`config.mk`:
```
export PLATFORM = ihp-sg13g2
export DESIGN_NAME = mv_serial_sched_flat
export DESIGN_NICKNAME = d
export VERILOG_FILES = /design/src/rtl/mv_serial_sched_pkg.sv /design/src/rtl/mv_serial_sched_if.sv /design/src/rtl/mv_serial_sched_rr_arbiter.sv /design/src/rtl/mv_serial_sched.sv /design/src/flat_wrapper.sv
export SDC_FILE = /design/constraint.sdc
export NUM_CORES = 1
export LEC_CHECK = 0
export ABC_AREA = 0
export BUFFER_PORTS_ARGS = -buffer_cell sg13g2_buf_2
export CORE_ASPECT_RATIO = 1.2
export CORE_MARGIN = 35
export CORE_UTILIZATION = 46
export CTS_CLUSTER_DIAMETER = 60
export DETAILED_ROUTE_END_ITERATION = 10
export MAX_ROUTING_LAYER = Metal4
export PLACE_DENSITY = 0.88
export SYNTH_ARGS = -nofsm -noshare
export SYNTH_HDL_FRONTEND = slang
export SYNTH_HIERARCHICAL = 1
export SYNTH_SLANG_ARGS = --single-unit
export TNS_END_PERCENT = 50
```
`constraint.sdc`:
```
create_clock -name clk -period 1.7 [get_ports clk]
set_clock_uncertainty 0.15 [all_clocks]
set_input_delay 0.085 -clock clk [delete_from_list [all_inputs] [get_ports clk]]
set_output_delay 0.085 -clock clk [all_outputs]
set_load 0.02 [all_outputs]
```
`src/rtl/mv_serial_sched_pkg.sv`:
```
// Shared widths, timing constants and state encoding for the result scheduler
// that feeds the 20-bit serial output register of the block-matching engine.
package mv_sched_pkg;

  localparam int COORD_W   = 8;
  localparam int MAD_W     = 12;
  localparam int FRAME_W   = COORD_W + MAD_W;
  localparam int SHIFT_CYC = 19;
  // ld_en to bit 19 on the port, and ld_en to bit 0 on the port
  localparam int FS_DLY    = 2;
  localparam int MB_DLY    = FS_DLY + FRAME_W - 1;

  typedef enum logic [1:0] {S_IDLE, S_LOAD, S_SHIFT, S_GAP} sched_state_e;

  function automatic logic [FRAME_W-1:0] pack_frame(input logic [COORD_W-1:0] coord,
                                                    input logic [MAD_W-1:0]   mad);
    return {coord, mad};
  endfunction

endpackage

```
`src/rtl/mv_serial_sched_if.sv`:
```
// Requester handshake plus serial-register load/marker signals of the scheduler.
interface mv_serial_sched_if #(parameter int NREQ = 4);
  import mv_sched_pkg::*;

  localparam int IDX_W = $clog2(NREQ);

  logic [NREQ-1:0]         req_valid;
  logic [NREQ*COORD_W-1:0] req_coord;
  logic [NREQ*MAD_W-1:0]   req_mad;
  logic [NREQ-1:0]         req_ready;
  logic                    ld_en;
  logic [FRAME_W-1:0]      ld_data;
  logic [IDX_W-1:0]        src_id;
  logic                    frame_start;
  logic                    busy;
  logic                    mb_done;

  modport master (
    output req_valid, req_coord, req_mad,
    input  req_ready, ld_en, ld_data, src_id, frame_start, busy, mb_done
  );

  modport slave (
    input  req_valid, req_coord, req_mad,
    output req_ready, ld_en, ld_data, src_id, frame_start, busy, mb_done
  );

endinterface

```
`src/rtl/mv_serial_sched_rr_arbiter.sv`:
```
// Combinational round-robin pick: lowest valid index at or above ptr, wrapping.
module rr_arbiter #(
  parameter  int NREQ  = 4,
  localparam int IDX_W = $clog2(NREQ)
) (
  input  logic [NREQ-1:0]  req,
  input  logic [IDX_W-1:0] ptr,
  input  logic             en,
  output logic [NREQ-1:0]  grant,
  output logic [IDX_W-1:0] idx
);

  logic             found;
  int               sel_i;
  logic [IDX_W-1:0] sel;

  // NOTE: every variable gets a default before any conditional write so the
  // block stays purely combinational and no latch is inferred.
  always_comb begin
    grant = '0;
    idx   = '0;
    found = 1'b0;
    sel_i = 0;
    sel   = '0;
    for (int k = 0; k < NREQ; k++) begin
      sel_i = int'(ptr) + k;
      if (sel_i >= NREQ) sel_i = sel_i - NREQ;
      sel = IDX_W'(sel_i);
      if (en && !found && req[sel]) begin
        grant[sel] = 1'b1;
        idx        = sel;
        found      = 1'b1;
      end
    end
  end

endmodule

```
`src/rtl/mv_serial_sched.sv`:
```
// Round-robin result scheduler: grants one PE column, loads its {coord, MAD}
// frame into the serial register, and paces loads to the 20-bit shift time.
module mv_serial_sched
  import mv_sched_pkg::*;
#(
  parameter int NREQ           = 4,
  parameter int GAP            = 0,
  parameter int RESULTS_PER_MB = 4
) (
  input  logic               clk,
  input  logic               rst_n,
  mv_serial_sched_if.slave   bus
);

  localparam int IDX_W   = $clog2(NREQ);
  localparam int CNT_MAX = (GAP > SHIFT_CYC) ? GAP : SHIFT_CYC;
  localparam int CNT_W   = $clog2(CNT_MAX + 1);
  localparam int FC_W    = (RESULTS_PER_MB > 1) ? $clog2(RESULTS_PER_MB) : 1;

  sched_state_e      state;
  logic [IDX_W-1:0]  ptr;
  logic [CNT_W-1:0]  cnt;
  logic [FC_W-1:0]   frame_cnt;
  logic [FS_DLY-1:0] fs_pipe;
  logic [MB_DLY-1:0] mb_pipe;

  logic [NREQ-1:0]    grant;
  logic [IDX_W-1:0]   g_idx;
  logic [COORD_W-1:0] g_coord;
  logic [MAD_W-1:0]   g_mad;
  logic               mb_wrap;

  // Grants are suppressed during reset so every output reads zero then.
  rr_arbiter #(.NREQ(NREQ)) u_arb (
    .req   (bus.req_valid),
    .ptr   (ptr),
    .en    ((state == S_IDLE) && rst_n),
    .grant (grant),
    .idx   (g_idx)
  );

  assign bus.req_ready = grant;

  always_comb begin
    g_coord = '0;
    g_mad   = '0;
    for (int i = 0; i < NREQ; i++) begin
      if (g_idx == IDX_W'(i)) begin
        g_coord = bus.req_coord[i*COORD_W +: COORD_W];
        g_mad   = bus.req_mad[i*MAD_W +: MAD_W];
      end
    end
  end

  // NOTE: sequential state uses non-blocking assignments only, so every
  // register samples pre-edge values regardless of statement order.
  always_ff @(posedge clk) begin
    if (!rst_n) begin
      state       <= S_IDLE;
      ptr         <= '0;
      cnt         <= '0;
      bus.ld_en   <= 1'b0;
      bus.ld_data <= '0;
      bus.src_id  <= '0;
      bus.busy    <= 1'b0;
    end else begin
      bus.ld_en <= 1'b0;
      case (state)
        S_IDLE: begin
          if (|grant) begin
            bus.ld_data <= pack_frame(g_coord, g_mad);
            bus.src_id  <= g_idx;
            ptr         <= (g_idx == IDX_W'(NREQ - 1)) ? '0 : g_idx + 1'b1;
            bus.ld_en   <= 1'b1;
            bus.busy    <= 1'b1;
            state       <= S_LOAD;
          end
        end
        S_LOAD: begin
          cnt   <= '0;
          state <= S_SHIFT;
        end
        S_SHIFT: begin
          if (cnt == CNT_W'(SHIFT_CYC - 1)) begin
            cnt <= '0;
            if (GAP > 0) begin
              state <= S_GAP;
            end else begin
              state    <= S_IDLE;
              bus.busy <= 1'b0;
            end
          end else begin
            cnt <= cnt + 1'b1;
          end
        end
        S_GAP: begin
          if (cnt == CNT_W'(GAP - 1)) begin
            state    <= S_IDLE;
            bus.busy <= 1'b0;
          end else begin
            cnt <= cnt + 1'b1;
          end
        end
        default: state <= S_IDLE;
      endcase
    end
  end

  // Marker pipes run free of the FSM so overlapping frames still line up.
  assign mb_wrap = bus.ld_en && (frame_cnt == FC_W'(RESULTS_PER_MB - 1));

  always_ff @(posedge clk) begin
    if (!rst_n) begin
      frame_cnt <= '0;
      fs_pipe   <= '0;
      mb_pipe   <= '0;
    end else begin
      fs_pipe <= {fs_pipe[FS_DLY-2:0], bus.ld_en};
      mb_pipe <= {mb_pipe[MB_DLY-2:0], mb_wrap};
      if (bus.ld_en) frame_cnt <= mb_wrap ? '0 : frame_cnt + 1'b1;
    end
  end

  assign bus.frame_start = fs_pipe[FS_DLY-1];
  assign bus.mb_done     = mb_pipe[MB_DLY-1];

endmodule

```
`src/flat_wrapper.sv`:
```
// flat-port wrapper written by rule: the top's interface ports become plain ports
module mv_serial_sched_flat import mv_sched_pkg::*;
#(
  parameter int NREQ           = 4,
  parameter int GAP            = 0,
  parameter int RESULTS_PER_MB = 4
)
  (clk, rst_n, bus_req_valid, bus_req_coord, bus_req_mad, bus_req_ready, bus_ld_en, bus_ld_data, bus_src_id, bus_frame_start, bus_busy, bus_mb_done);
  mv_serial_sched_if #(.NREQ(NREQ)) bus_i ();
  input  logic clk;
  input  logic rst_n;
  input wire logic [$bits(bus_i.req_valid)-1:0] bus_req_valid;
  input wire logic [$bits(bus_i.req_coord)-1:0] bus_req_coord;
  input wire logic [$bits(bus_i.req_mad)-1:0] bus_req_mad;
  output wire logic [$bits(bus_i.req_ready)-1:0] bus_req_ready;
  output wire logic [$bits(bus_i.ld_en)-1:0] bus_ld_en;
  output wire logic [$bits(bus_i.ld_data)-1:0] bus_ld_data;
  output wire logic [$bits(bus_i.src_id)-1:0] bus_src_id;
  output wire logic [$bits(bus_i.frame_start)-1:0] bus_frame_start;
  output wire logic [$bits(bus_i.busy)-1:0] bus_busy;
  output wire logic [$bits(bus_i.mb_done)-1:0] bus_mb_done;
  assign bus_i.req_valid = bus_req_valid;
  assign bus_i.req_coord = bus_req_coord;
  assign bus_i.req_mad = bus_req_mad;
  assign bus_req_ready = bus_i.req_ready;
  assign bus_ld_en = bus_i.ld_en;
  assign bus_ld_data = bus_i.ld_data;
  assign bus_src_id = bus_i.src_id;
  assign bus_frame_start = bus_i.frame_start;
  assign bus_busy = bus_i.busy;
  assign bus_mb_done = bus_i.mb_done;
  mv_serial_sched #(.NREQ(NREQ), .GAP(GAP), .RESULTS_PER_MB(RESULTS_PER_MB)) u_core (.clk(clk), .rst_n(rst_n), .bus(bus_i));
endmodule
```
# Yosys cells after proc, flatten, opt, wreduce, memory -nomap -nowiden
# Index checks and enable logic that the tools add are counted.
dict set report op_classes {
  bitwise_logic 3
  eq_ne 13
  mux 53
  n_lt_le_gt_ge 12
  n_reduce_logical 26
  addsub 10
}
# op count
set op_table {}
lappend op_table {{12-bit 2-to-1 mux} 4}
lappend op_table {{8-bit 2-to-1 mux} 4}
lappend op_table {{2-bit 2-to-1 mux} 13}
lappend op_table {{4-bit 2-to-1 mux} 4}
lappend op_table {{1-bit 2-to-1 mux} 15}
lappend op_table {{5-bit one-hot mux with 3 select lines} 1}
lappend op_table {{1-bit logical AND} 13}
lappend op_table {{2-bit by 3-bit less-than comparator with 1-bit output, second input constant} 4}
lappend op_table {{4-bit OR} 3}
lappend op_table {{2-bit equality test, second input constant} 5}
lappend op_table {{5-bit equality test, second input constant} 2}
lappend op_table {{5-bit 2-to-1 mux} 2}
lappend op_table {{3-bit >= comparator, second input constant} 3}
lappend op_table {{1-bit binary-select mux with 2-bit select} 4}
lappend op_table {{1-bit demux with 2-bit select} 4}
lappend op_table {{2-bit by 1-bit >= comparator with 1-bit output, second input constant} 4}
lappend op_table {{2-bit one-hot mux with 4 select lines} 1}
lappend op_table {{2-bit by 1-bit subtractor with 2-bit output, second input constant} 4}
lappend op_table {{2-bit by 2-bit adder with 3-bit output, second input constant} 2}
lappend op_table {{2-bit AND reduction} 3}
lappend op_table {{3-bit nonzero test} 2}
lappend op_table {{5-bit by 1-bit adder with 5-bit output, second input constant} 1}
lappend op_table {{2-bit by 1-bit adder with 2-bit output, second input constant} 2}
lappend op_table {{2-bit by 1-bit equality test with 1-bit output, second input constant} 2}
lappend op_table {{other kinds (10)} 15}
dict set report totals {
  reg_bits 58
  output_inout_bits 30
  elab_cells 127
}

# Logic depth before layout (Yosys ltp)
# Gate-level depths: netlist of the first run.
dict set report logic_depth {
  word_depth 23
  ltp_mapped 11
  mapped_depth_nobuf 8
}

# Hierarchy
# Netlist of the first run, hierarchy kept.
# mod seq_area_each_um2 instances area_each_um2 cells_each
set modules_own_cells {}
lappend modules_own_cells {mv_serial_sched 2841.4 1 5161.9 247}
lappend modules_own_cells {rr_arbiter 0.0 1 319.3 34}

# Worst setup path after synthesis of the first run
# OpenSTA, ideal clock, no wires.
dict set report synth_path {
  kind {in2reg}
  startpoint {input rst_n}
  endpoint {register, netlist name u_core/bus.ld_data[0]}
  required_time_ns 1.424
  path_buffers 3
  slack_ns 0.079
  t_arrival_ns 1.344
  path_stages 10
  cell_sequence {buf_1 -> buf_1 -> and2_1 -> nand2_1 -> nor3_1 -> nor4_2 -> nor2b_2 -> nand2_2 -> buf_4 -> o21ai_1}
}
dict set report synth_via {
  word_cells_on_any_way 35
  cone_classes {3 x eq/ne; 15 x mux; 3 x bitwise; 14 x reduce/logical}
}
# item line_no
set synth_lines {}
lappend synth_lines {{from (decl)} flat_wrapper.sv:11} ;# input logic rst_n;
lappend synth_lines {{1-bit logical AND (*)} mv_serial_sched.sv:37} ;# .en ((state == S_IDLE) && rst_n),
lappend synth_lines {{1-bit logical AND} mv_serial_sched_rr_arbiter.sv:29} ;# if (en && !found && req[sel]) begin
lappend synth_lines {{1-bit 2-to-1 mux} mv_serial_sched_rr_arbiter.sv:29}
lappend synth_lines {{1-bit zero test} mv_serial_sched_rr_arbiter.sv:29}
lappend synth_lines {{1-bit logical AND (2 in series)} mv_serial_sched_rr_arbiter.sv:29}
lappend synth_lines {{1-bit 2-to-1 mux} mv_serial_sched_rr_arbiter.sv:29}
lappend synth_lines {{1-bit zero test} mv_serial_sched_rr_arbiter.sv:29}
lappend synth_lines {{1-bit logical AND (2 in series)} mv_serial_sched_rr_arbiter.sv:29}
lappend synth_lines {{1-bit 2-to-1 mux} mv_serial_sched_rr_arbiter.sv:29}
lappend synth_lines {{1-bit zero test} mv_serial_sched_rr_arbiter.sv:29}
lappend synth_lines {{1-bit logical AND (2 in series)} mv_serial_sched_rr_arbiter.sv:29}
lappend synth_lines {{4-bit 2-to-1 mux (*)} mv_serial_sched_rr_arbiter.sv:29}
lappend synth_lines {{via bus_req_ready[3]} flat_wrapper.sv:15} ;# output wire logic [$bits(bus_i.req_ready)-1:0] bus_req_ready;
lappend synth_lines {{4-bit OR reduction (*)} mv_serial_sched.sv:70} ;# if (|grant) begin
lappend synth_lines {{2-bit AND reduction (no source line) (*)} --}
# Mark *: on every way through the listed nets, which the timed path passes. The rest lies on a longest branch.
# A chain may end at the register's enable or synchronous reset.

# Final worst setup path of the first run
dict set report layout_path {
  startpoint {register u_core.state[0]}
  endpoint {register, netlist name u_core/bus.ld_data[15]}
}
dict set report layout_via {
  elab_chain_cells 21
  word_cells_on_any_way 36
  cone_classes {3 x eq/ne; 15 x mux; 3 x bitwise; 15 x reduce/logical}
}
# item line_no
set layout_rtl {}
lappend layout_rtl {{from (decl)} mv_serial_sched.sv:20} ;# sched_state_e state;
lappend layout_rtl {{from (signal assigned)} mv_serial_sched.sv:59} ;# state <= S_IDLE;
lappend layout_rtl {{from (signal assigned)} mv_serial_sched.sv:76} ;# state <= S_LOAD;
lappend layout_rtl {{from (signal assigned)} mv_serial_sched.sv:81} ;# state <= S_SHIFT;
lappend layout_rtl {{2-bit zero test (*)} {mv_serial_sched.sv:37, mv_serial_sched.sv:68}}
lappend layout_rtl {{1-bit logical AND} mv_serial_sched.sv:37}
lappend layout_rtl {{1-bit logical AND} mv_serial_sched_rr_arbiter.sv:29}
lappend layout_rtl {{1-bit 2-to-1 mux} mv_serial_sched_rr_arbiter.sv:29}
lappend layout_rtl {{1-bit zero test} mv_serial_sched_rr_arbiter.sv:29}
lappend layout_rtl {{1-bit logical AND (2 in series)} mv_serial_sched_rr_arbiter.sv:29}
lappend layout_rtl {{1-bit 2-to-1 mux} mv_serial_sched_rr_arbiter.sv:29}
lappend layout_rtl {{1-bit zero test} mv_serial_sched_rr_arbiter.sv:29}
lappend layout_rtl {{1-bit logical AND (2 in series)} mv_serial_sched_rr_arbiter.sv:29}
lappend layout_rtl {{1-bit 2-to-1 mux} mv_serial_sched_rr_arbiter.sv:29}
lappend layout_rtl {{1-bit zero test} mv_serial_sched_rr_arbiter.sv:29}
lappend layout_rtl {{1-bit logical AND (2 in series)} mv_serial_sched_rr_arbiter.sv:29}
lappend layout_rtl {{2-bit 2-to-1 mux} mv_serial_sched_rr_arbiter.sv:29}
lappend layout_rtl {{2-bit zero test} mv_serial_sched.sv:48} ;# if (g_idx == IDX_W'(i)) begin
lappend layout_rtl {{8-bit 2-to-1 mux (4 in series)} mv_serial_sched.sv:48}
# Mark *: on every way between the ends. The rest lies on a longest branch, timed or not.

==> metrics.cfg, run 1 <==
[route]
drc = 0
antenna_left = 0
vias = 3855
drtPass1Iterations = 4
viasPerCell = 6.716
wl_um = 24720
routedWlPerCell_um = 43.06
drtIter0Drc = 442

[critical_path]
path_class = reg -> reg
endpoint = u_core/bus.ld_data[15]$_SDFFE_PN0P_
cp.arrival_ps = 1860
worstPathCellList = nor2_2 -> and2_2 -> nand2_1 -> a221oi_1 -> nor4_2 -> buf_4 -> nor2b_2 -> nand2_2 -> buf_2 -> o21ai_1
cp-end-kind = register
r2r_cells = 10
startpoint_type = register
critPathMaxStageDelay_ps = 260
rr_endpoint = u_core/bus.ld_data[15]$_SDFFE_PN0P_
worstReg2RegStart = u_core/state[0]$_SDFFE_PN0P_
critical_path.max_fanout = 6
rrSetupSlack_ps = -140
crit_start = u_core/state[0]$_SDFFE_PN0P_
slowest_stage = dfrbpq_1
worstPathRequired_ps = 1720

[timing]
max_slew_margin_pct = 87.53
period_minus_slack_ps = 1844
drv_fanout = 1
tightest_slew_ps = 312.7
tns_ps = -1597
fin_crit_sh_pct = 108.4
final_hold_viol_count = 0
fmax_mhz = 542.4
setup_viol = 21
slew_violations = 0
setup_slack_ps = -143.6

[yosys]
yosysUniqueCellTypes = 33
ys_seq_area_share_pct = 51.84
postSynthAreaPerCell_um2 = 19.51
yosysWarnings = 5
yosys_register_bits = 58
postSynthCellCount = 281
netlist_area_um2 = 5481

[clocking]
cts_root_buffer = buf_4
clk_latency_ps = 330
tritoncts = done
htreeDepth = 4
cts_buffers = 17
cts_num_sinks = 58
path_clk_slew_ps = 30
clock_path_buffers = 2

[finish]
final_area_um2 = 8869
final_cell_mix = buf_2 (119), dlygate4sd3_1 (81), tiehi (58)
layout-drive-gt1-share_pct = 27.70
antenna_cells = 0
syn_to_final_growth_pct = 61.80
final_common_cell = buf_2
num-nets-final = 656

[placed_design]
pre_cts_slack_ps = 81.38
placed_cell_area_um2 = 6973
dp_hpwl_um = 11710
io_buffers = 115
place_congestion = 0.7818

[global_route]
grt_max_degree = 17
grt-ovfl-total = 0
antenna_found_initial = 0
grt_pass1_vias = 3621
grt.total_usage_pct = 12.22
grt_pass1_wl_um = 30450

[floorplan]
die_x_um = 169.7
floorplan.core_area_um2 = 11270
taps = 0
num_rows = 30
initial_utilization_pct = 48.65
die_h_um = 189.6
die-area_um2 = 32160
pin_count = 116

[pwr]
power_density_nw_per_um2 = 561.6
p_leak_nw = 253.1
max-vdd-ir-drop_v = 0.006167

[outcome]
violations = max-fanout violations, negative setup slack
status = finished, violations left

[min_path]
min_path_type = reg -> reg

[run]
maxCapViolations = 0

-- kinds of logic after synthesis --
family	count (synthesis)	synth area share [%]
buffers and inverters	47	7.051
XOR/XNOR	5	1.324
other	1	0.1324
AND/OR/NAND/NOR	104	17.41
flip-flops	58	51.84
AO/OA/AOI/OAI	46	8.340
multiplexers	20	13.90
-- flip-flops by register name (all words and copies together) (netlist names) --
register,flops
u_core/cnt,5
u_core/ptr,2
u_core/bus.ld_data,20
u_core/frame_cnt,2
u_core/mb_pipe,21
u_core/state,2
u_core/fs_pipe,2
u_core/bus.ld_en,1
u_core/bus.busy,1
u_core/bus.src_id,2
-- how the worst min path moves through the flow --
stage                             startpoint                             endpoint  slack [ps]  depth (start not counted)
2_1_floorplan                          rst_n  u_core/bus.ld_data[13]$_SDFFE_PN0P_          60                          2
3_3_place_gp   u_core/mb_pipe[18]$_SDFF_PN0_        u_core/mb_pipe[19]$_SDFF_PN0_         100                          1
3_5_place_dp   u_core/mb_pipe[11]$_SDFF_PN0_        u_core/mb_pipe[12]$_SDFF_PN0_         100                          1
4_1_cts        u_core/mb_pipe[11]$_SDFF_PN0_        u_core/mb_pipe[12]$_SDFF_PN0_         110                          1
5_1_grt         u_core/mb_pipe[6]$_SDFF_PN0_         u_core/mb_pipe[7]$_SDFF_PN0_         120                          1
6_report        u_core/mb_pipe[6]$_SDFF_PN0_         u_core/mb_pipe[7]$_SDFF_PN0_         110                          1
-- final cells by class --
class                      count  area, µm²
clock buffer                  17      391.9
clock inverter                 6      32.66
fill                         340       2399
inverter                      30      163.3
multi-input combinational    175       2284
sequential                    58       2845
tie                           58      420.9
timing repair buffer         230       2731
-- per-layer routing --
layer	track usage [%]	up-vias	wire, µm
Metal5	-	-	0
Metal4	1.841	0	4617
Metal3	12.96	483	9903
Metal2	21.69	1806	10200
Metal1	-	1566	-
-- where the power goes --
part / internal [mW] / switching, mW / total (mW)
Clock: 0.718 / 0.428 / 1.15
Combinational: 0.716 / 0.835 / 1.55
Sequential: 2.14 / 0.139 / 2.28
-- through the flow --
step / hold WS (ps) / total power, mW / instances / utilization (%)
after floorplan: 55.38 / 3.040 / 338 / -
after global placement: 101.9 / 3.367 / 462 / 61.88
after detailed placement: 104.8 / 3.404 / 462 / 61.88
after CTS: 113.9 / 4.634 / 566 / 77.39
after global routing: 119.7 / 5.106 / 574 / 78.71
final: 112.7 / 4.980 / 574 / 78.71
-- what timing repair did --
item | 4_1_cts | 5_1_grt
hold endpoints to repair | 36 | 0
endpoints found under the setup margin | 0 | 27
hold buffers | 81 | 0
resized for setup | 0 | 18
setup buffers | 0 | 8
-- critical path, delay by kind of cell, from the launching register on --
kind | cells | cell delay, ps
AOI/OAI and AO/OA | 2 | 330
buffers and inverters | 2 | 250
DFF | 1 | 260
and+or+nand+nor | 6 | 690
-- synth_stat cells --
library cell	count	area (µm²)
nand3b_1	2	25.40
a21oi_1	13	117.9
or2_1	2	18.14
buf_4	4	58.06
o21ai_1	23	208.7
and2_1	25	226.8
a21o_1	4	50.80
inv_1	30	163.3
nand4_1	1	10.89
mux4_1	20	762.0
tiehi	1	7.258
nor2b_2	1	12.70
nand2b_1	5	45.36
nand2_2	2	21.77
and3_1	5	63.50
buf_1	6	43.55
nor2_1	10	72.58
nor4_2	1	21.77
and4_1	1	14.52
dfrbpq_1	58	2841
nand2_1	16	116.1
a221oi_1	3	43.55
buf_8	4	94.35
buf_2	3	27.22
nor3_1	5	45.36
nand3_1	23	208.7
a21oi_2	1	14.52
a22oi_1	2	21.70
nor4_1	2	21.77
nor2_2	1	10.89
nor2b_1	2	18.14
xnor2_1	3	43.55
xor2_1	2	29.03
Power figures use the tool's default switching activity.
==> run 2: changes to the inputs <==
Settings changed: ABC_AREA 0 to 1, CORE_UTILIZATION 46 to 30, PLACE_DENSITY 0.88 to 0.65, TNS_END_PERCENT 50 to 30.
==> run 2 against run 1 <==
Die area rose by 31%. Critical endpoint is now u_core/bus.ld_data[2]$_SDFFE_PN0P_. Largest cell class is now buffers. The flow still finishes with violations (max-fanout violations, negative setup slack). Global-route usage fell by 3.5 points. Synthesized area fell by 0.43%. Total power rose by 58%. Flip-flop and latch count did not move. Largest power group is now combinational cells. Cell count rose by 25%. Worst hold slack got worse by 9.8 ps. Highest routed layer unchanged. First-iteration DRC count fell by 42%. Clock power rose by 74%.
==> metrics.cfg, run 2 <==
[yosys]
netlist_area_um2 = 5458  ; -0.43%
synth_largest_area_cell = dfrbpq_1
synth_most_common_cell = nand2_1
ys.flop_type = dfrbpq_1
postSynthAreaPerCell_um2 = 14.87  ; -24%
postSynthCellCount = 367  ; +31%
yosys_register_bits = 58  ; unchanged
yosysTopAreaCellShare_pct = 52.08  ; +0.24 points
yosysWarnings = 5  ; unchanged
synthTopCellsByCount = nand2_1 (74), dfrbpq_1 (58), a22oi_1 (53)
synthTopCellsByArea = dfrbpq_1 (52%), a22oi_1 (11%), nand2_1 (9.8%), inv_1 (3.9%), a21oi_1 (3.5%)
ys_seq_area_share_pct = 52.08  ; +0.24 points
yosysUniqueCellTypes = 25  ; -24%

[route]
drc = 0  ; unchanged
wl_um = 20160  ; -18%
antenna_left = 0  ; unchanged
viasPerCell = 5.330  ; -21%
drtIter0Drc = 258  ; -42%
vias = 3816  ; -1.0%
routedWlPerCell_um = 28.16  ; -35%
drtPass1Iterations = 5  ; +1

[clocking]
cts_root_buffer = buf_8
clk_latency_ps = 290  ; -40 ps
clock_path_buffers = 2  ; unchanged
path_clk_slew_ps = 30  ; about the same
htreeDepth = 4  ; unchanged
cts_buffers = 17  ; unchanged
cts_num_sinks = 58  ; unchanged
tritoncts = done

[floorplan]
floorplan.core_area_um2 = 17650  ; +57%
die-area_um2 = 42050  ; +31%
initial_utilization_pct = 30.92  ; -18 points
pin_count = 116  ; unchanged
num_rows = 38  ; +27%
taps = 0  ; unchanged
die_x_um = 193.1  ; +14%
die_h_um = 217.8  ; +15%

[critical_path]
critical_path.max_fanout = 8  ; +2
r2r_cells = 16  ; +6
worstPathCellList = buf_2 -> o21ai_1 -> nand2_1 -> o21ai_1 -> buf_1 -> buf_2 -> nand2_2 -> a21oi_2 -> nand2b_2 -> buf_1 -> nor2_2 -> buf_8 -> buf_16 -> a22oi_1 -> and2_1 -> a22oi_1
rrSetupSlack_ps = -270  ; -120 ps
cp_top_family = buffers and inverters
worstPathRequired_ps = 1710  ; about the same
path_class = reg -> reg
worstReg2RegStart = u_core/ptr[0]$_SDFFE_PN0P_
rr_endpoint = u_core/bus.ld_data[2]$_SDFFE_PN0P_
startpoint_type = register
cp-end-kind = register
path_buf_inv = 6  ; +4
critPathMaxStageDelay_ps = 220  ; -40 ps
slowest_stage = dfrbpq_2
cp.arrival_ps = 1980  ; +120 ps

[placed_design]
placed_cell_area_um2 = 7499  ; +7.5%
pre_cts_slack_ps = -452.9  ; -534.2 ps
placed_cells = 592  ; +28%
io_buffers = 115  ; unchanged
place_congestion = 0.7763  ; -0.70%
dp_hpwl_um = 13180  ; +13%

[min_path]
min_to = u_core/mb_pipe[10]$_SDFF_PN0_
holdPathStages = 2  ; +1
hp-start = u_core/mb_pipe[9]$_SDFF_PN0_
min_path_type = reg -> reg

[finish]
top_register = u_core/mb_pipe
num-nets-final = 789  ; +20%
antenna_cells = 0  ; unchanged
final_cell_mix = buf_2 (123), dlygate4sd3_1 (81), nand2_1 (63)
final_common_cell = buf_2
final_area_um2 = 10130  ; +14%
layoutNonFillerInstCount = 716  ; +25%
layout-drive-gt1-share_pct = 28.35  ; +0.65 points
reg_top3 = u_core/mb_pipe x21, u_core/bus.ld_data x20, u_core/cnt x5
syn_to_final_growth_pct = 85.67
largest_register_ffs = 21  ; unchanged

[timing]
setup_viol = 32  ; +52%
final_hold_viol_count = 0  ; unchanged
fmax_mhz = 508.8  ; -6.2%
setup_slack_ps = -265.4  ; -121.7 ps
period_minus_slack_ps = 1965  ; +121.7 ps
drv_fanout = 1  ; unchanged
tightest_slew_ps = 242.2  ; -70.51 ps
fin_crit_sh_pct = 115.6  ; +7.2 points
max_slew_margin_pct = 90.34  ; +2.8 points
slew_violations = 0  ; unchanged
rsz0062_at_grt = yes
tns_ps = -5824  ; -4227 ps

[pwr]
p_leak_nw = 577.6  ; +130%
max-vdd-ir-drop_v = 0.04477  ; +630%
power_mw = 7.888  ; +58%
power_density_nw_per_um2 = 778.4  ; +39%

[global_route]
grt.busiest_layer = Metal2
grt_max_degree = 17  ; unchanged
grt_util_metal3_pct = 9.481  ; -3.5 points
grtUsagemetal2_pct = 16.06  ; -5.6 points
grt_pass1_vias = 3826  ; +5.7%
grt.total_usage_pct = 8.704  ; -3.5 points
grt_pass1_wl_um = 29160  ; -4.2%
grt-ovfl-total = 0  ; unchanged
antenna_found_initial = 0  ; unchanged
grt_use_metal4_pct = 0.3885  ; -1.5 points

[outcome]
violations = max-fanout violations, negative setup slack
status = finished, violations left

[run]
maxCapViolations = 0  ; unchanged

[run 2: report_power, final]
group	internal, mW	switching, mW
combinational	1.86	1.70
sequential	2.23	0.0938
clock	1.47	0.527
[run 2: through the flow]
step                util, %  hold WS, ps
finish                57.41        102.9
global route          57.41        114.7
CTS                   55.87       -39.82
detailed placement    42.49        96.89
global placement      42.44        93.69
floorplan                 -        47.64
[run 2: layout make-up]
type / instances / area, µm²
clock buffers: 26 / 814.7
multi-input cells: 244 / 2266
flip-flops and latches: 58 / 2843
fillers: 903 / 7517
tie cells: 58 / 420.9
clock inverters: 6 / 32.66
repair buffers: 280 / 3496
inverters: 44 / 259.5
[run 2: routing by layer]
metal / share of wire (%) / wire (µm)
Metal2: 53 / 10680
Metal3: 41 / 8271
Metal4: 6.0 / 1211
Metal5: 0 / 0
[run 2: timing repair]
action                     in CTS  in global routing
hold buffers                   79                  2
pin swaps                      20                 22
gates resized for setup        28                 31
hold endpoints to repair       24                  1
setup endpoints to repair      31                 32
setup buffers                   8                  5
[run 2: how the worst max path moves through the flow]
stage	from	to	slack (ps)	cells after the start
final	u_core/ptr[0]$_SDFFE_PN0P_	u_core/bus.ld_data[2]$_SDFFE_PN0P_	-270	16
after global routing	u_core/ptr[0]$_SDFFE_PN0P_	u_core/bus.ld_data[12]$_SDFFE_PN0P_	-390	18
after CTS	u_core/ptr[0]$_SDFFE_PN0P_	u_core/bus.ld_data[5]$_SDFFE_PN0P_	-210	17
after floorplan	u_core/ptr[0]$_SDFFE_PN0P_	u_core/bus.ld_data[10]$_SDFFE_PN0P_	-60	16
after detailed placement	u_core/ptr[0]$_SDFFE_PN0P_	u_core/bus.ld_data[19]$_SDFFE_PN0P_	-450	16
after global placement	u_core/ptr[0]$_SDFFE_PN0P_	u_core/bus.ld_data[8]$_SDFFE_PN0P_	-170	14
[run 2: kinds of logic (layout without fill, tap and decap cells)]
kind of cell	after synthesis	after routing	synth area share, %
DFF	58	58	52.08
other	1	58	0.1330
AOI/OAI and AO/OA	94	94	17.36
buffers and inverters	64	356	8.148
and+or+nand+nor	148	148	21.75
xor gates and xnor gates	2	2	0.5321
[run 2: worst register-to-register path, stage by stage (launching register included)]
cell and delay [ps]:
dfrbpq_2 220, buf_2 90, o21ai_1 120, nand2_1 90, o21ai_1 80, buf_1 110, buf_2 90, nand2_2 70
a21oi_2 90, nand2b_2 130, buf_1 90, nor2_2 40, buf_8 90, buf_16 80, a22oi_1 120, and2_1 130
a22oi_1 60
==> run 3: changes to the inputs <==
Settings changed: SKIP_LAST_GASP set to 1.
==> run 3 against run 2 <==
The flow still finishes with violations (max-fanout violations, negative setup slack). Flip-flop and latch count stayed put. Setup slack worse by 36 ps. Combinational power shrank 7.0%. Sequential share of layout area increased by 0.47 points. Sequential power is essentially flat. Final area shrank 1.6%. Clock power about the same. Total power fell by 3.1%. Critical path type unchanged. Critical endpoint is now u_core/bus.ld_data[7]$_SDFFE_PN0P_. Largest cell class unchanged.
==> metrics.cfg, run 3 (same netlist as run 2, synthesis figures left out) <==
[clocking]
clock_path_buffers = 2  ; unchanged
path_clk_slew_ps = 30  ; about the same
cts_root_buffer = buf_8
htreeDepth = 4  ; unchanged
tritoncts = done
cts_num_sinks = 58  ; unchanged
cts_buffers = 17  ; unchanged
clk_latency_ps = 290  ; about the same

[route]
wl_metal4_um = 1415  ; +17%
drtIter0Drc = 278  ; +7.8%
routedWlPerCell_um = 28.23  ; +0.24%
drtPass1Iterations = 4  ; -1
drc = 0  ; unchanged
routed-wl-metal3_um = 8270  ; about the same
wl_metal2_um = 10530  ; -1.4%
wl_um = 20210  ; +0.24%
viasPerCell = 5.360  ; +0.58%
antenna_left = 0  ; unchanged
vias = 3838  ; +0.58%

[placed_design]
dp_hpwl_um = 13180  ; unchanged
placed_cell_area_um2 = 7499  ; unchanged
place_congestion = 0.7763  ; unchanged
io_buffers = 115  ; unchanged

[global_route]
antenna_found_initial = 0  ; unchanged
grt_pass1_wl_um = 29070  ; -0.30%
grt-ovfl-total = 0  ; unchanged
grt_pass1_vias = 3820  ; -0.16%
grt_max_degree = 17  ; unchanged
grt.total_usage_pct = 8.691  ; -0.013 points

[timing]
tightest_slew_ps = 241.8  ; -0.4170 ps
slew_violations = 0  ; unchanged
max_slew_margin_pct = 90.36  ; about the same
fmax_mhz = 499.8  ; -1.8%
final_hold_viol_count = 0  ; unchanged
setup_slack_ps = -300.9  ; -35.52 ps
rsz0062_at_grt = yes
drv_fanout = 1  ; unchanged
period_minus_slack_ps = 2001  ; +35.52 ps
fin_crit_sh_pct = 117.7  ; +2.1 points
setup_viol = 32  ; unchanged

[finish]
final_common_cell = buf_2
syn_to_final_growth_pct = 82.61
final_cell_mix = buf_2 (125), dlygate4sd3_1 (81), nand2_1 (65)
fin_util_pct = 56.47  ; -0.95 points
final_area_um2 = 9967  ; -1.6%
top_register = u_core/mb_pipe
antenna_cells = 0  ; unchanged
largest_register_ffs = 21  ; unchanged
layout-drive-gt1-share_pct = 26.54  ; -1.8 points
reg_top3 = u_core/mb_pipe x21, u_core/bus.ld_data x20, u_core/cnt x5
num-nets-final = 789  ; unchanged

[floorplan]
floorplan.core_area_um2 = 17650  ; unchanged
die_h_um = 217.8  ; unchanged
die-area_um2 = 42050  ; unchanged
taps = 0  ; unchanged
pin_count = 116  ; unchanged
die_x_um = 193.1  ; unchanged
initial_utilization_pct = 30.92  ; unchanged
num_rows = 38  ; unchanged

[outcome]
status = finished, violations left
violations = max-fanout violations, negative setup slack

[critical_path]
cp_top_family = simple AND/OR/NAND/NOR gates
cp.arrival_ps = 2020  ; +40 ps
path_common_cell = nand2_2
critical_path.max_fanout = 8  ; unchanged
path_class = reg -> reg
worstPathRequired_ps = 1720  ; about the same
startpoint_type = register
slowest_stage = dfrbpq_2
worstPathCellList = buf_8 -> nand2_2 -> o21ai_1 -> o21ai_1 -> nor3_2 -> nand3_1 -> buf_1 -> nand2_2 -> nand2_2 -> nand2b_2 -> buf_1 -> nor2_2 -> buf_8 -> buf_2 -> a22oi_1 -> and2_1 -> a21oi_1
cp-end-kind = register
path_buf_inv = 5  ; -1
critPathMaxStageDelay_ps = 230  ; about the same

[min_path]
min_path_type = reg -> reg

[run]
maxCapViolations = 0  ; unchanged

[pwr]
p_leak_nw = 580.4  ; +0.48%
power_density_nw_per_um2 = 767.2  ; -1.4%
max-vdd-ir-drop_v = 0.04481  ; about the same

[run 3: layout make-up]
cell class	instances	area (µm²)
timing repair buffer	280	3368
fill	924	7684
clock inverter	6	32.66
multi-input combinational	244	2234
tie	58	420.9
sequential	58	2843
clock buffer	26	814.7
inverter	44	254.0
[run 3: worst register-to-register path, stage by stage (launching register included)]
cell      delay (ps)
dfrbpq_2         230
buf_8            100
nand2_2           50
o21ai_1           60
o21ai_1          130
nor3_2           170
nand3_1          130
buf_1            110
nand2_2           50
nand2_2           50
nand2b_2          60
buf_1             80
nor2_2            40
buf_8             90
buf_2             90
a22oi_1          120
and2_1           120
a21oi_1           60
[run 3: power breakdown]
group          switching [mW]  internal, mW
clock network           0.527          1.47
registers              0.0944          2.23
logic                    1.64          1.68
total                    2.26          5.38
[run 3: timing repair]
| action | 4_1_cts | 5_1_grt |
|---|---|---|
| resized for setup | 22 | 14 |
| setup buffers | 8 | 5 |
| hold buffers | 79 | 2 |
| endpoints found under the setup margin | 31 | 32 |
| pin swaps | 16 | 16 |
| hold endpoints to repair | 24 | 1 |
[run 3: path summary, 6_finish.rpt]
kind                           startpoint                                  to  slack, ps  cells after the start
max            u_core/ptr[0]$_SDFFE_PN0P_  u_core/bus.ld_data[7]$_SDFFE_PN0P_       -300                     17
min          u_core/mb_pipe[9]$_SDFF_PN0_       u_core/mb_pipe[10]$_SDFF_PN0_        100                      2
max reg2reg    u_core/ptr[0]$_SDFFE_PN0P_  u_core/bus.ld_data[7]$_SDFFE_PN0P_       -300                     17
min reg2reg  u_core/mb_pipe[9]$_SDFF_PN0_       u_core/mb_pipe[10]$_SDFF_PN0_        100                      2
[run 3: through the flow]
| stage | setup WS (ps) | hold WS [ps] | std cells | TNS [ps] | power, mW |
|---|---|---|---|---|---|
| after global routing | -427.0 | 114.7 | 716 | -11590 | 8.016 |
| final | -300.9 | 103.2 | 716 | -7246 | 7.647 |
| after CTS | -206.1 | -39.82 | 709 | -4715 | 7.452 |
| after floorplan | -56.92 | 47.64 | 424 | -1156 | 3.820 |
| after detailed placement | -452.9 | 96.89 | 592 | -6820 | 5.122 |
| after global placement | -168.5 | 93.69 | 591 | -3246 | 5.050 |
[run 3: layer usage]
layer | share of wire [%] | GRT usage, %
Metal4 | 7.0 | 0.3987
Metal5 | 0 | -
Metal3 | 41 | 9.440
Metal2 | 52 | 16.06
